<file path="src/rtl/imem_loader_pkg.sv">
// imem_loader_pkg: loader FSM states, frame constants and instruction field positions
package imem_loader_pkg;
  typedef enum logic [3:0] {
    WAIT_SYNC, LEN_HI, LEN_LO, DATA_HI, DATA_LO, CSUM_HI, CSUM_LO, RUN, ERROR
  } loader_state_t;
  localparam logic [7:0] SYNC_BYTE = 8'hA5;
  localparam int LEN_W = 16;
  localparam int INSTR_W = 16;
  localparam int OPCODE_HI = 15;
  localparam int OPCODE_LO = 12;
  function automatic logic [OPCODE_HI-OPCODE_LO:0] opcode(input logic [INSTR_W-1:0] w);
    return w[OPCODE_HI:OPCODE_LO];
  endfunction
endpackage

</file>
<file path="src/rtl/imem_loader.sv">
// imem_loader: framed byte stream -> instruction memory writes, XOR-verified, then CPU release
//   clk, reset (async active-low)
//   rx_valid/rx_data/rx_ready : host byte handshake
//   imem_we/imem_addr/imem_wdata : registered one-cycle word write
//   cpu_enable/load_done/load_err : registered load status
module imem_loader
  import imem_loader_pkg::*;
#(
  parameter int ADDR_W = 8,
  parameter int DATA_W = 16
) (
  input  logic              clk,
  input  logic              reset,
  input  logic              rx_valid,
  input  logic [7:0]        rx_data,
  output logic              rx_ready,
  output logic              imem_we,
  output logic [ADDR_W-1:0] imem_addr,
  output logic [DATA_W-1:0] imem_wdata,
  output logic              cpu_enable,
  output logic              load_done,
  output logic              load_err
);
  localparam logic [LEN_W:0] CAP = (LEN_W+1)'(2**ADDR_W);
  loader_state_t state_q, state_d;
  logic [ADDR_W:0] cnt_q, cnt_d, cnt_inc;
  logic [LEN_W-1:0] len_q, len_d, len_n;
  logic [7:0] hi_q, hi_d;
  logic [INSTR_W-1:0] csum_q, csum_d, word;
  logic we_q, we_d, en_q, en_d, done_q, done_d, err_q, err_d;
  logic [ADDR_W-1:0] addr_q, addr_d;
  logic [DATA_W-1:0] wdata_q, wdata_d;
  logic acc;
  assign rx_ready = state_q != RUN;
  assign acc = rx_valid && rx_ready;
  assign cnt_inc = cnt_q + 1'b1;
  assign len_n = {len_q[LEN_W-1:8], rx_data};
  // hi_q holds the high byte of either a data word or the received checksum
  assign word = {hi_q, rx_data};
  always_comb begin
    state_d = state_q;
    cnt_d = cnt_q;
    len_d = len_q;
    hi_d = hi_q;
    csum_d = csum_q;
    we_d = 1'b0;
    addr_d = addr_q;
    wdata_d = wdata_q;
    en_d = en_q;
    done_d = done_q;
    err_d = err_q;
    if (acc) begin
      case (state_q)
        WAIT_SYNC: state_d = rx_data == SYNC_BYTE ? LEN_HI : WAIT_SYNC;
        LEN_HI: begin
          len_d = {rx_data, 8'h00};
          state_d = LEN_LO;
        end
        LEN_LO: begin
          len_d = len_n;
          if ({1'b0, len_n} > CAP) begin
            err_d = 1'b1;
            state_d = ERROR;
          end else begin
            cnt_d = '0;
            csum_d = '0;
            state_d = len_n == '0 ? CSUM_HI : DATA_HI;
          end
        end
        DATA_HI: begin
          hi_d = rx_data;
          state_d = DATA_LO;
        end
        DATA_LO: begin
          we_d = 1'b1;
          addr_d = cnt_q[ADDR_W-1:0];
          wdata_d = word;
          csum_d = csum_q ^ word;
          cnt_d = cnt_inc;
          // counter is one bit wider than the address so N = 2^ADDR_W terminates
          state_d = LEN_W'(cnt_inc) == len_q ? CSUM_HI : DATA_HI;
        end
        CSUM_HI: begin
          hi_d = rx_data;
          state_d = CSUM_LO;
        end
        CSUM_LO: begin
          en_d = word == csum_q;
          done_d = word == csum_q;
          err_d = word != csum_q;
          state_d = word == csum_q ? RUN : ERROR;
        end
        ERROR: begin
          err_d = rx_data != SYNC_BYTE;
          state_d = rx_data == SYNC_BYTE ? LEN_HI : ERROR;
        end
        default: state_d = state_q;
      endcase
    end
  end
  always_ff @(posedge clk or negedge reset) begin
    if (!reset) begin
      state_q <= WAIT_SYNC;
      cnt_q <= '0;
      len_q <= '0;
      hi_q <= '0;
      csum_q <= '0;
      we_q <= 1'b0;
      addr_q <= '0;
      wdata_q <= '0;
      en_q <= 1'b0;
      done_q <= 1'b0;
      err_q <= 1'b0;
    end else begin
      state_q <= state_d;
      cnt_q <= cnt_d;
      len_q <= len_d;
      hi_q <= hi_d;
      csum_q <= csum_d;
      we_q <= we_d;
      addr_q <= addr_d;
      wdata_q <= wdata_d;
      en_q <= en_d;
      done_q <= done_d;
      err_q <= err_d;
    end
  end
  assign imem_we = we_q;
  assign imem_addr = addr_q;
  assign imem_wdata = wdata_q;
  assign cpu_enable = en_q;
  assign load_done = done_q;
  assign load_err = err_q;
endmodule

</file>
<file path="config.mk">
export PLATFORM = ihp-sg13g2
export DESIGN_NAME = imem_loader
export DESIGN_NICKNAME = d
export VERILOG_FILES = /design/src/rtl/imem_loader_pkg.sv /design/src/rtl/imem_loader.sv
export SDC_FILE = /design/constraint.sdc
export NUM_CORES = 1
export LEC_CHECK = 0
export ABC_AREA = 1
export BUFFER_PORTS_ARGS = -buffer_cell sg13g2_buf_2
export CORE_MARGIN = 20
export CORE_UTILIZATION = 58
export CTS_CLUSTER_SIZE = 4
export DETAILED_ROUTE_END_ITERATION = 12
export MAX_ROUTING_LAYER = Metal4
export PLACE_DENSITY = 0.79
export REMOVE_ABC_BUFFERS = 1
export SLEW_MARGIN = 20
export SYNTH_ARGS = -nofsm -noshare
export SYNTH_HDL_FRONTEND = slang
export SYNTH_SLANG_ARGS = --single-unit
</file>
<file path="constraint.sdc">
create_clock -name clk -period 1.29 [get_ports clk]
set_input_delay 0.258 -clock clk [delete_from_list [all_inputs] [get_ports clk]]
set_output_delay 0.258 -clock clk [all_outputs]
set_load 0.01 [all_outputs]
</file>
### Word level (Yosys, flattened, before mapping)

Cells that the tools add are included.

| cells by class | value |
|---|---|
| add/subtract/negate cells | 1 |
| $lt $le $gt $ge | 1 |
| eq/ne operators | 15 |
| muxes and demuxes | 16 |
| bitwise logic cells | 2 |
| reductions and logical operators | 16 |

Operators by type and width:

| kind | count |
|---|---|
| $pmux W16 S2 | 2 |
| $pmux W4 S8 | 1 |
| $pmux W9 S2 | 1 |
| $eq A16 B16 Y1 | 1 |
| $eq A9 B16 Y1 | 1 |
| $gt A16 B9 Y1 const B | 1 |
| $logic_not A16 Y1 | 1 |
| $mux W16 | 1 |
| $ne A16 B16 Y1 | 1 |
| $xor A16 B16 Y16 | 1 |
| $eq A4 B3 Y1 const B | 3 |
| $mux W4 | 3 |
| $reduce_and A2 Y1 | 5 |
| $add A9 B1 Y9 const B | 1 |
| $mux W9 | 1 |
| $reduce_and A3 Y1 | 3 |
| $eq A4 B2 Y1 const B | 2 |
| $eq A8 B8 Y1 const B | 1 |
| $ne A8 B8 Y1 const B | 1 |
| $reduce_bool A8 Y1 | 1 |
| $mux W3 | 2 |
| $eq A4 B1 Y1 const B | 1 |
| $eq A4 B4 Y1 const B | 1 |
| $logic_not A4 Y1 | 1 |
| other kinds (9) | 14 |

| word-level totals | value |
|---|---|
| register bits | 80 |
| bits of input ports | 11 |
| logic and storage cells | 62 |

### Longest topological paths before layout

Gate-level depths: netlist (run 1).

| depth | value |
|---|---|
| depth after elaboration | 4 |
| mapped depth | 13 |
| depth with buffers taken out | 13 |

### Worst setup path after synthesis (run 1)

Ideal clock, no wire load.

| timing | value |
|---|---|
| path kind | reg-to-reg |
| from | register cnt_q[0] |
| to | register state_q[1] |
| arrival | 1.062 ns |
| slack | 0.107 ns |
| cell stages (with the launch flop) | 9 |
| cells stage by stage | dfrbpq_1 nand3_1 nor3_2 nand4_1 xor2_1 xnor2_1 nand2_1 nand2_1 a21oi_2 |

| on the way | value |
|---|---|
| longest elaborated chain between the ends | 4 |

Ends and longest elaborated chain:

| what | line | RTL |
|---|---|---|
| start: declaration | imem_loader.sv:26 | `logic [ADDR_W:0] cnt_q, cnt_d, cnt_inc;` |
| start signal: assignment | imem_loader.sv:116 | `cnt_q <= cnt_d;` |
| $add A9 B1 Y9 | imem_loader.sv:36 | `assign cnt_inc = cnt_q + 1'b1;` |
| $eq A9 B16 Y1 | imem_loader.sv:81 | `state_d = LEN_W'(cnt_inc) == len_q ? CSUM_HI : DATA_HI;` |
| $mux W3 | imem_loader.sv:81 |  |
| $pmux W4 S8 | imem_loader.sv:53 | `case (state_q)` |
| end signal: assignment | imem_loader.sv:115 | `state_q <= state_d;` |
| end: declaration | imem_loader.sv:25 | `loader_state_t state_q, state_d;` |

No other way between the ends.
A chain may end at the register's enable or synchronous reset.

### Final worst setup path (run 1)

| timing | value |
|---|---|
| from | register state_q[0] |
| to | register state_q[1] |

| on the way | value |
|---|---|
| longest elaborated chain between the ends | 3 |
| elaborated cells on any way between the ends | 13 |
| classes of those cells | eq/ne: 8; mux: 1; reduce/logical: 4 |

Ends and longest elaborated chain:

| what | line |
|---|---|
| $eq A4 B2 Y1 (tied with other cells) | imem_loader.sv:53 |
| $reduce_bool A8 Y1 (no source line) / $logic_and A1 B1 Y1 (equally long branches) | - |
| $reduce_and A2 Y1 (no source line) | - |

Several ways; a longest one is shown, not always the timed one.

==> results of run 1 <==
-- placed cells by master, fill, tap and decap left out, drive strengths merged --
master / n
buf: 127
nand2: 92
dfrbpq: 80
o21ai: 55
inv: 46
nor2: 37
a21oi: 21
xnor2: 15
nand3: 9
xor2: 8
mux2: 8
nor3: 8
nand4: 6
a22oi: 4
nor2b: 4
nand2b: 4
nor4: 1
and4: 1
a21o: 1
nand3b: 1
-- kinds of logic (layout without fill, tap and decap cells) --
kind of cell	after synthesis	count (layout)	synth area share [%]
simple gates	163	163	19.3
compound gates	81	81	11.1
flops	80	80	57.5
buf+inv	57	173	5.06
xor+xnor	23	23	4.90
mux	8	8	2.13
-- what timing repair did --
action / 4_1_cts / 5_1_grt
pin swaps: 0 / 13
setup endpoints to repair: 2 / 55
setup buffers: 0 / 13
resized for setup: 1 / 17
hold buffers: 0 / 0
-- power groups by stage --
stage	sequential (W)	clock [W]	combinational [W]
2_1_floorplan	0.00525	0	0.00141
3_3_place_gp	0.00524	0	0.00224
3_5_place_dp	0.00528	0	0.00233
4_1_cts	0.00525	0.00156	0.00235
5_1_grt	0.00534	0.00165	0.00279
6_report	0.00527	0.00154	0.00249
-- path summary, 6_finish.rpt --
check / start / endpoint / slack [ns] / cells past startpoint
worst max-delay path: state_q[0] / state_q[1] / 0.02 / 9
worst min-delay path: reset / imem_wdata[15] / 0.17 / 1
worst max register to register: state_q[0] / state_q[1] / 0.02 / 9
worst min register to register: len_q[12] / len_q[12] / 0.29 / 2
max in group asynchronous: reset / imem_we / 0.70 / 3
min in group clk: rx_valid / load_done / 0.17 / 3
-- cell type report --
| cell class | instances | area [sq um] |
|---|---|---|
| repair buffers | 110 | 1000 |
| flip-flops and latches | 80 | 3930 |
| multi-input cells | 275 | 2570 |
| clock buffers | 17 | 392 |
| inverters | 46 | 259 |
| fillers | 480 | 2870 |
-- per-stage QoR --
stage | hold WS (ns) | util (%) | setup TNS [ns] | setup WS [ns] | std cells
floorplan | 0.268 | - | -7.79 | -0.356 | 401
global placement | 0.278 | 68.8 | 0 | 0.00612 | 498
detailed placement | 0.281 | 68.8 | -0.536 | -0.0680 | 498
CTS | 0.151 | 72.4 | 0 | 0.00739 | 515
global route | 0.143 | 74.0 | -0.561 | -0.0885 | 528
finish | 0.166 | 74.0 | 0 | 0.0151 | 528
-- routing by layer --
| layer | up-vias | part of all wire (%) | GRT usage (%) |
|---|---|---|---|
| Metal2 | 1386 | 53 | 18.7 |
| Metal1 | 1635 | - | - |
| Metal3 | 78 | 43 | 12.0 |
| Metal4 | 0 | 3.7 | 0 |
| Metal5 | - | 0 | - |
-- registers in the layout (all words and copies together) (netlist names) --
name / flops
load_done: 1
state_q: 4
imem_wdata: 16
len_q: 16
csum_q: 16
load_err: 1
cnt_q: 9
imem_addr: 8
imem_we: 1
hi_q: 8
==> impl_metrics.env, run 1 <==
export IMPL_fin_crit_ns=1.27
export IMPL_clock_fmax_mhz=784
export IMPL_power_density_mw_per_mm2=1140
export IMPL_antenna_found_initial=0
export IMPL_ir_drop_uv=14000
export IMPL_critPathMaxStageDelay_ns=0.21
export IMPL_p_seq_share_pct=56.7
export IMPL_crit_fanout=4
export IMPL_synthToLayoutAreaGrowth_pct=19.7
export IMPL_firstDrtPassIters=4
export IMPL_hold_viol=0
export IMPL_drv_cap=0
export IMPL_synth_seq_area_share_pct=57.5
export IMPL_dp_hpwl_um=9180
export IMPL_io_pins=40
export IMPL_yosys_warnings=1
export IMPL_wl_per_cell_um=22.9
export IMPL_path_class="reg2reg"
export IMPL_switching_share_pct=25.8
export IMPL_synth_ff_type="dfrbpq_1"
export IMPL_core_sq_mm=0.0110
export IMPL_drive_above_1_share_pct=19.9
export IMPL_ys_types=29
export IMPL_synth_area_sq_mm=0.00681
export IMPL_status="finished, violations left"
export IMPL_start_util_pct=61.8
export IMPL_stdcell_area_sq_mm=0.00815
export IMPL_drtAntennaViolNets=0
export IMPL_placed_area_sq_mm=0.00758
export IMPL_io_buffers=39
export IMPL_dr_wl_metal3_um=5220
export IMPL_p_sw_w=0.00239
export IMPL_dieArea_sq_mm=0.0220
export IMPL_synth_area_leaders="dfrbpq_1 (58%), nand2_1 (9.7%), o21ai_1 (7.3%)"
export IMPL_cts_tree="built"
export IMPL_start_kind="register"
export IMPL_combPwrFrac_pct=26.8
export IMPL_grt_ovfl_total=0
export IMPL_min_path_type="in2async"
export IMPL_fin_skew_ns=0.00417
export IMPL_pwr_share_clk_pct=16.6
export IMPL_cp_slowest_cell="o21ai_1"
export IMPL_path_cells="nor2_1 -> inv_1 -> buf_1 -> nor3_2 -> a21oi_1 -> o21ai_1 -> o21ai_1 -> nor2b_1 -> a21oi_2"
export IMPL_wl_metal4_um=444
export IMPL_n_tap_cell=0
export IMPL_cts_buffers=17
export IMPL_max_slew_worst_pin_slew_ns=0.230
export IMPL_gp_congestion=0.622
export IMPL_violations="fanout limit"
export IMPL_setup_viol=0
export IMPL_crit_top_cell="o21ai_1"
export IMPL_grt_max_degree=17
export IMPL_diodes=0
export IMPL_synth_ff_latch_count=80
export IMPL_via_per_inst=5.87
export IMPL_rows=27
export IMPL_clk_root_buffer_cell="buf_4"
export IMPL_clk_path_buf_depth=2
export IMPL_dieWidth_um=148
export IMPL_routed_wl_um=12100
export IMPL_clkTransAtPathRegs_ns=0.04
export IMPL_p_leak_nw=234
export IMPL_drtIter0Drc=185
export IMPL_crit_path_end_kind="register"
export IMPL_die_height_um=148
export IMPL_grt_pass1_wl_um=18700
export IMPL_vias=3099
export IMPL_drt_metal2_wl_um=6430
export IMPL_synth_most_common_cell="nand2_1"
export IMPL_drv_fanout=1
export IMPL_clock_latency_ns=0.33
export IMPL_synth_top_area_share_pct=57.5
export IMPL_fin_crit_sh_pct=98.8
export IMPL_grt_pass1_vias=3170
export IMPL_synthCells=412
export IMPL_critical_path_top_delay_family="compound AO/OA/AOI/OAI gates"
export IMPL_drc=0
export IMPL_p_total_w=0.00929
export IMPL_synthTopCellsByCount="nand2_1 (91), dfrbpq_1 (80), o21ai_1 (55)"
export IMPL_rsz0062_at_grt="yes"
export IMPL_cts_sinks=80
export IMPL_syn_area_per_cell_sq_um=16.5
export IMPL_grtUsageTotal_pct=10.4
export IMPL_cp_num_buf_inv=2
export IMPL_arrival_ns=1.49
export IMPL_intPower_w=0.00690
export IMPL_yosys_area_top_type="dfrbpq_1"
export IMPL_fin_nets=541
export IMPL_max_slew_margin_pct=90.8
export IMPL_drv_slew=0
export IMPL_h_tree_depth=4
export IMPL_worstPathRequired_ns=1.50
Note: power is estimated with default switching activity, not from simulation.
==> run 2, diff against run 1 <==
--- a/config.mk
+++ b/config.mk
@@ -7,12 +7,13 @@
 export LEC_CHECK = 0
 export ABC_AREA = 1
 export BUFFER_PORTS_ARGS = -buffer_cell sg13g2_buf_2
+export CORE_ASPECT_RATIO = 1.1
 export CORE_MARGIN = 20
-export CORE_UTILIZATION = 58
+export CORE_UTILIZATION = 41
 export CTS_CLUSTER_SIZE = 4
 export DETAILED_ROUTE_END_ITERATION = 12
 export MAX_ROUTING_LAYER = Metal4
-export PLACE_DENSITY = 0.79
+export PLACE_DENSITY = 0.58
 export REMOVE_ABC_BUFFERS = 1
 export SLEW_MARGIN = 20
 export SYNTH_ARGS = -nofsm -noshare
==> run 2 against run 1 <==
Effect of this change: the run still ends with fanout limit unresolved; non-clock buffer count increased by 8; largest power group unchanged; critical endpoint is now state_q[2]; critical path depth increased by 2; clock skew increased by 0.0025 ns; global-route usage decreased by 1.9 points; total power decreased by 0.19%; maximum frequency decreased by 0.46%; wire length increased by 2.4%; setup slack got worse by 0.0058 ns; combinational power about the same; clock power about the same.
==> impl_metrics.env, run 2 (synthesis results as in run 1) <==
export IMPL_drtIter0Drc=150
export IMPL_crit_fanout=4
export IMPL_drtAntennaViolNets=0
export IMPL_mostFrequentLayoutCells="nand2_1 (87), dfrbpq_1 (75), buf_1 (57)"
export IMPL_worstPathRequired_ns=1.50
export IMPL_fin_cells=536
export IMPL_synthToLayoutAreaGrowth_pct=20.5
export IMPL_setup_viol=0
export IMPL_dieArea_sq_mm=0.0285
export IMPL_fin_crit_sh_pct=99.3
export IMPL_max_slew_margin_pct=90.7
export IMPL_wl_per_cell_um=23.1
export IMPL_p_leak_nw=538
export IMPL_antenna_found_initial=0
export IMPL_critical_path_top_delay_family="simple AND/OR/NAND/NOR gates"
export IMPL_path_class="reg2reg"
export IMPL_max_slew_worst_pin_slew_ns=0.234
export IMPL_grt_max_degree=17
export IMPL_critPathMaxStageDelay_ns=0.20
export IMPL_n_tap_cell=0
export IMPL_drc=0
export IMPL_final_common_cell="nand2_1"
export IMPL_drive_above_1_share_pct=20.0
export IMPL_start_kind="register"
export IMPL_diodes=0
export IMPL_path_cells="nand2_2 -> nor3_2 -> nand4_1 -> buf_2 -> nand2_2 -> nand2_2 -> nand2_1 -> nand3_1 -> nor2b_2 -> nand3_1 -> a21oi_1"
export IMPL_clkTransAtPathRegs_ns=0.03
export IMPL_cts_buffers=17
export IMPL_via_per_inst=5.66
export IMPL_power_density_mw_per_mm2=1130
export IMPL_io_buffers=39
export IMPL_whs_ns=0.162
export IMPL_grt_pass1_wl_um=19900
export IMPL_fillers=953
export IMPL_drv_fanout=1
export IMPL_drv_slew=0
export IMPL_rsz0062_at_grt="yes"
export IMPL_rows=35
export IMPL_clk_path_buf_depth=2
export IMPL_firstDrtPassIters=4
export IMPL_clock_latency_ns=0.33
export IMPL_grt_ovfl_total=0
export IMPL_h_tree_depth=4
export IMPL_place_inst=510
export IMPL_min_path_type="in2reg"
export IMPL_crit_path_end_kind="register"
export IMPL_arrival_ns=1.49
export IMPL_routed_wl_um=12400
export IMPL_fin_skew_ns=0.00671
export IMPL_crit_top_cell="nand2_2"
export IMPL_cp_slowest_cell="dfrbpq_2"
export IMPL_register_area_sq_mm=0.00393
export IMPL_dp_hpwl_um=9430
export IMPL_fin_crit_ns=1.28
export IMPL_cp_num_buf_inv=1
export IMPL_fin_nets=549
export IMPL_grtUsageTotal_pct=8.48
export IMPL_status="finished, violations left"
export IMPL_drv_cap=0
export IMPL_hold_viol=0
export IMPL_cts_tree="built"
export IMPL_start_util_pct=42.1
export IMPL_die_height_um=175
export IMPL_gp_congestion=0.595
export IMPL_io_pins=40
export IMPL_clock_fmax_mhz=781
export IMPL_ir_drop_uv=15800
export IMPL_clk_root_buffer_cell="buf_4"
export IMPL_core_sq_mm=0.0162
export IMPL_multi_input_area_sq_mm=0.00258
export IMPL_cts_sinks=80
export IMPL_dieWidth_um=163
export IMPL_grt_pass1_vias=3297
export IMPL_vias=3033
export IMPL_violations="fanout limit"
[run 2: changes by cell type in the layout (fill, tap and decap cells not counted), moves of 2 or more]
cell	change
buf_2	-3
nor2_1	-3
nand2_2	+2
buf_1	+11
nand2_1	-2
nor2_2	+3
[run 2: metrics by stage]
stage | utilization, % | TNS (ns) | total power [W] | setup WS (ns) | cell area (sq um)
6_report | 50.7 | 0 | 0.00928 | 0.00920 | 8210
4_1_cts | 49.9 | 0 | 0.00926 | 0.00360 | 8070
3_5_place_dp | 47.4 | -2.22 | 0.00767 | -0.129 | 7670
5_1_grt | 50.7 | -0.247 | 0.00982 | -0.133 | 8210
2_1_floorplan | - | -7.79 | 0.00666 | -0.356 | 6720
3_3_place_gp | 47.4 | -1.16 | 0.00761 | -0.0596 | 7670
[run 2: what timing repair did]
action,4_1_cts,5_1_grt
hold buffers,0,0
endpoints found under the setup margin,1,42
setup buffers,1,8
gates resized for setup,0,23
pin swaps,1,13
gates cloned,0,0
[run 2: path summary, 6_finish.rpt]
kind,cells after the start,slack [ns],start,end
hold reg to reg,2,0.29,imem_addr[0],imem_addr[0]
max in group asynchronous,3,0.73,reset,imem_wdata[12]
min in group asynchronous,2,0.26,reset,imem_wdata[7]
setup / recovery,11,0.009,cnt_q[0],state_q[2]
setup reg to reg,11,0.009,cnt_q[0],state_q[2]
hold / removal,3,0.16,rx_valid,load_done
[run 2: report_power, final]
group / switching [W] / internal [W] / total [W]
Sequential: 0.000409 / 0.00482 / 0.00523
Clock: 0.000632 / 0.000933 / 0.00157
Combinational: 0.00134 / 0.00114 / 0.00248
[run 2: routing by layer]
| layer | part of all wire [%] | GRT usage [%] | wire (um) |
|---|---|---|---|
| Metal5 | 0 | - | 0 |
| Metal4 | 1.7 | 0.0158 | 213 |
| Metal3 | 44 | 9.96 | 5400 |
| Metal2 | 55 | 15.0 | 6770 |
[run 2: worst register-to-register path, stage by stage (launching register included)]
cell and delay [ns]:
dfrbpq_2 0.20, nand2_2 0.09, nor3_2 0.15, nand4_1 0.13, buf_2 0.12, nand2_2 0.05
nand2_2 0.04, nand2_1 0.04, nand3_1 0.10, nor2b_2 0.07, nand3_1 0.08, a21oi_1 0.09
[run 2: cell type report]
class / count / area share (%)
timing repair buffer: 118 / 12.8
clock buffer: 17 / 4.77
sequential: 80 / 47.8
multi-input combinational: 275 / 31.4
inverter: 46 / 3.18
==> run 3, diff against run 2 <==
==> constraint.sdc (replaced) <==
create_clock -name clk -period 1.29 [get_ports clk]
set_input_delay 0.387 -clock clk [delete_from_list [all_inputs] [get_ports clk]]
set_output_delay 0.387 -clock clk [all_outputs]
set_load 0.01 [all_outputs]
==> run 3 against run 2 <==
Effect of this change: the flow still finishes with violations (fanout limit); worst hold slack improved by 0.12 ns; sequential share of layout area down 0.78 points; sequential cell count unchanged; final cell count up 1.9%; maximum frequency is 0.11% lower; clock power barely moved; largest cell class unchanged; combinational power up 3%; total power up 0.91%; critical endpoint is now rx_ready; global-route usage is essentially flat; wire length rose by 1.7%; via count grew 2.4%.
==> impl_metrics.env, run 3 (synthesis results as in run 1) <==
export IMPL_p_sw_w=0.00242
export IMPL_dr_max_layer_used="Metal4"
export IMPL_switching_share_pct=25.8
export IMPL_min_path_type="in2async"
export IMPL_drv_cap=0
export IMPL_ir_drop_uv=26400
export IMPL_r2r_end="state_q[1]"
export IMPL_io_buffers=39
export IMPL_vias=3105
export IMPL_setup_viol=0
export IMPL_dieWidth_um=163
export IMPL_mostFrequentLayoutCells="nand2_1 (87), dfrbpq_1 (75), buf_1 (67)"
export IMPL_drtIter0Drc=158
export IMPL_clk_root_buffer_cell="buf_4"
export IMPL_crit_path_end_kind="primary output"
export IMPL_p_total_w=0.00936
export IMPL_dp_hpwl_um=9520
export IMPL_io_pins=40
export IMPL_start_kind="register"
export IMPL_worstPathRequired_ns=0.90
export IMPL_reg2reg_from="cnt_q[0]"
export IMPL_hold_viol=0
export IMPL_synthToLayoutAreaGrowth_pct=22.5
export IMPL_drv_fanout=1
export IMPL_dr_wl_metal3_um=5320
export IMPL_n_tap_cell=0
export IMPL_max_slew_worst_pin_slew_ns=0.228
export IMPL_clock_fmax_mhz=780
export IMPL_rsz0062_at_grt="yes"
export IMPL_drc=0
export IMPL_h_tree_depth=4
export IMPL_cts_sinks=80
export IMPL_clkTransAtPathRegs_ns=0.03
export IMPL_grt_ovfl_total=0
export IMPL_clock_latency_ns=0.33
export IMPL_firstDrtPassIters=4
export IMPL_diodes=0
export IMPL_ctsHoldBuffers=0
export IMPL_status="finished, violations left"
export IMPL_arrival_ns=0.90
export IMPL_grtUsageTotal_pct=8.50
export IMPL_via_per_inst=5.69
export IMPL_drtAntennaViolNets=0
export IMPL_crit_fanout=5
export IMPL_drv_slew=0
export IMPL_wl_metal4_um=169
export IMPL_pwr_share_clk_pct=16.6
export IMPL_die_height_um=175
export IMPL_gp_congestion=0.595
export IMPL_crit_end="rx_ready"
export IMPL_antenna_found_initial=0
export IMPL_fin_nets=559
export IMPL_fin_skew_ns=0.00329
export IMPL_clk_path_buf_depth=2
export IMPL_violations="fanout limit"
export IMPL_fin_util_pct=51.5
export IMPL_max_slew_margin_pct=90.9
export IMPL_path_class="reg2out"
export IMPL_drive_above_1_share_pct=20.3
export IMPL_p_seq_share_pct=56.1
export IMPL_routed_wl_um=12600
export IMPL_core_sq_mm=0.0162
export IMPL_fillers=919
export IMPL_combPwrFrac_pct=27.3
export IMPL_grt_pass1_wl_um=19800
export IMPL_final_common_cell="nand2_1"
export IMPL_drt_metal2_wl_um=7110
export IMPL_grt_pass1_vias=3261
export IMPL_start_util_pct=42.1
export IMPL_p_leak_nw=537
export IMPL_rows=35
export IMPL_wl_per_cell_um=23.1
export IMPL_rrSetupSlack_ns=0.03
export IMPL_crit_path_start="state_q[1]"
export IMPL_ff2ff_path_depth=12
export IMPL_fin_crit_sh_pct=99.4
export IMPL_fin_crit_ns=1.28
export IMPL_dieArea_sq_mm=0.0285
export IMPL_intPower_w=0.00694
export IMPL_cts_buffers=17
export IMPL_power_density_mw_per_mm2=1120
export IMPL_cts_tree="built"
export IMPL_grt_max_degree=17
run 3: changes by cell type in the layout (fill, tap and decap cells not counted), sizes merged:
cell / change
buf: +10
run 3: power by group through the flow:
stage	sequential [W]	combinational (W)	clock, W
2_1_floorplan	0.00525	0.00141	0
3_3_place_gp	0.00524	0.00239	0
3_5_place_dp	0.00526	0.00243	0
4_1_cts	0.00523	0.00246	0.00160
5_1_grt	0.00533	0.00290	0.00168
6_report	0.00525	0.00256	0.00155
run 3: routing by layer:
| layer | GRT usage, % | vias to the layer above |
|---|---|---|
| Metal5 | - | - |
| Metal3 | 9.62 | 37 |
| Metal2 | 15.6 | 1397 |
| Metal4 | 0 | 0 |
| Metal1 | - | 1671 |
run 3: repair_timing:
action	CTS	global route
gates cloned	0	0
setup buffers	0	15
pin swaps	0	13
resized for setup	1	23
setup endpoints to repair	2	44
run 3: stage by stage:
stage                     setup TNS, ns  hold slack (ns)  cell area [sq um]  worst slack, ns  cells
after floorplan                   -7.79            0.268               6720           -0.356    401
after global placement            -5.13            0.277               7760           -0.197    515
after detailed placement          -6.42            0.283               7760           -0.257    515
after CTS                             0            0.272               8160        0.0000766    532
after global routing             -0.276            0.258               8350           -0.121    546
final                                 0            0.282               8350          0.00778    546
run 3: cell type report:
cell class	instances	area [sq um]	area share, %
Sequential cell	80	3930	47.1
Clock buffer	17	392	4.70
Timing Repair Buffer	128	1170	14.0
Multi-Input combinational cell	275	2590	31.1
Inverter	46	263	3.15
run 3: critical path, cell delays in order, from the launching register on:
cell      delay (ns)
dfrbpq_2        0.22
nand2_1         0.12
inv_2           0.07
nand2_2         0.06
buf_2           0.09
run 3: worst min path at each step:
stage | to | startpoint | cells after the start | slack, ns
3_5_place_dp | len_q[11] | len_q[11] | 2 | 0.28
6_report | load_err | reset | 1 | 0.28
2_1_floorplan | len_q[10] | len_q[10] | 2 | 0.27
3_3_place_gp | len_q[10] | len_q[10] | 2 | 0.28
5_1_grt | load_err | reset | 1 | 0.26
4_1_cts | load_err | reset | 1 | 0.27
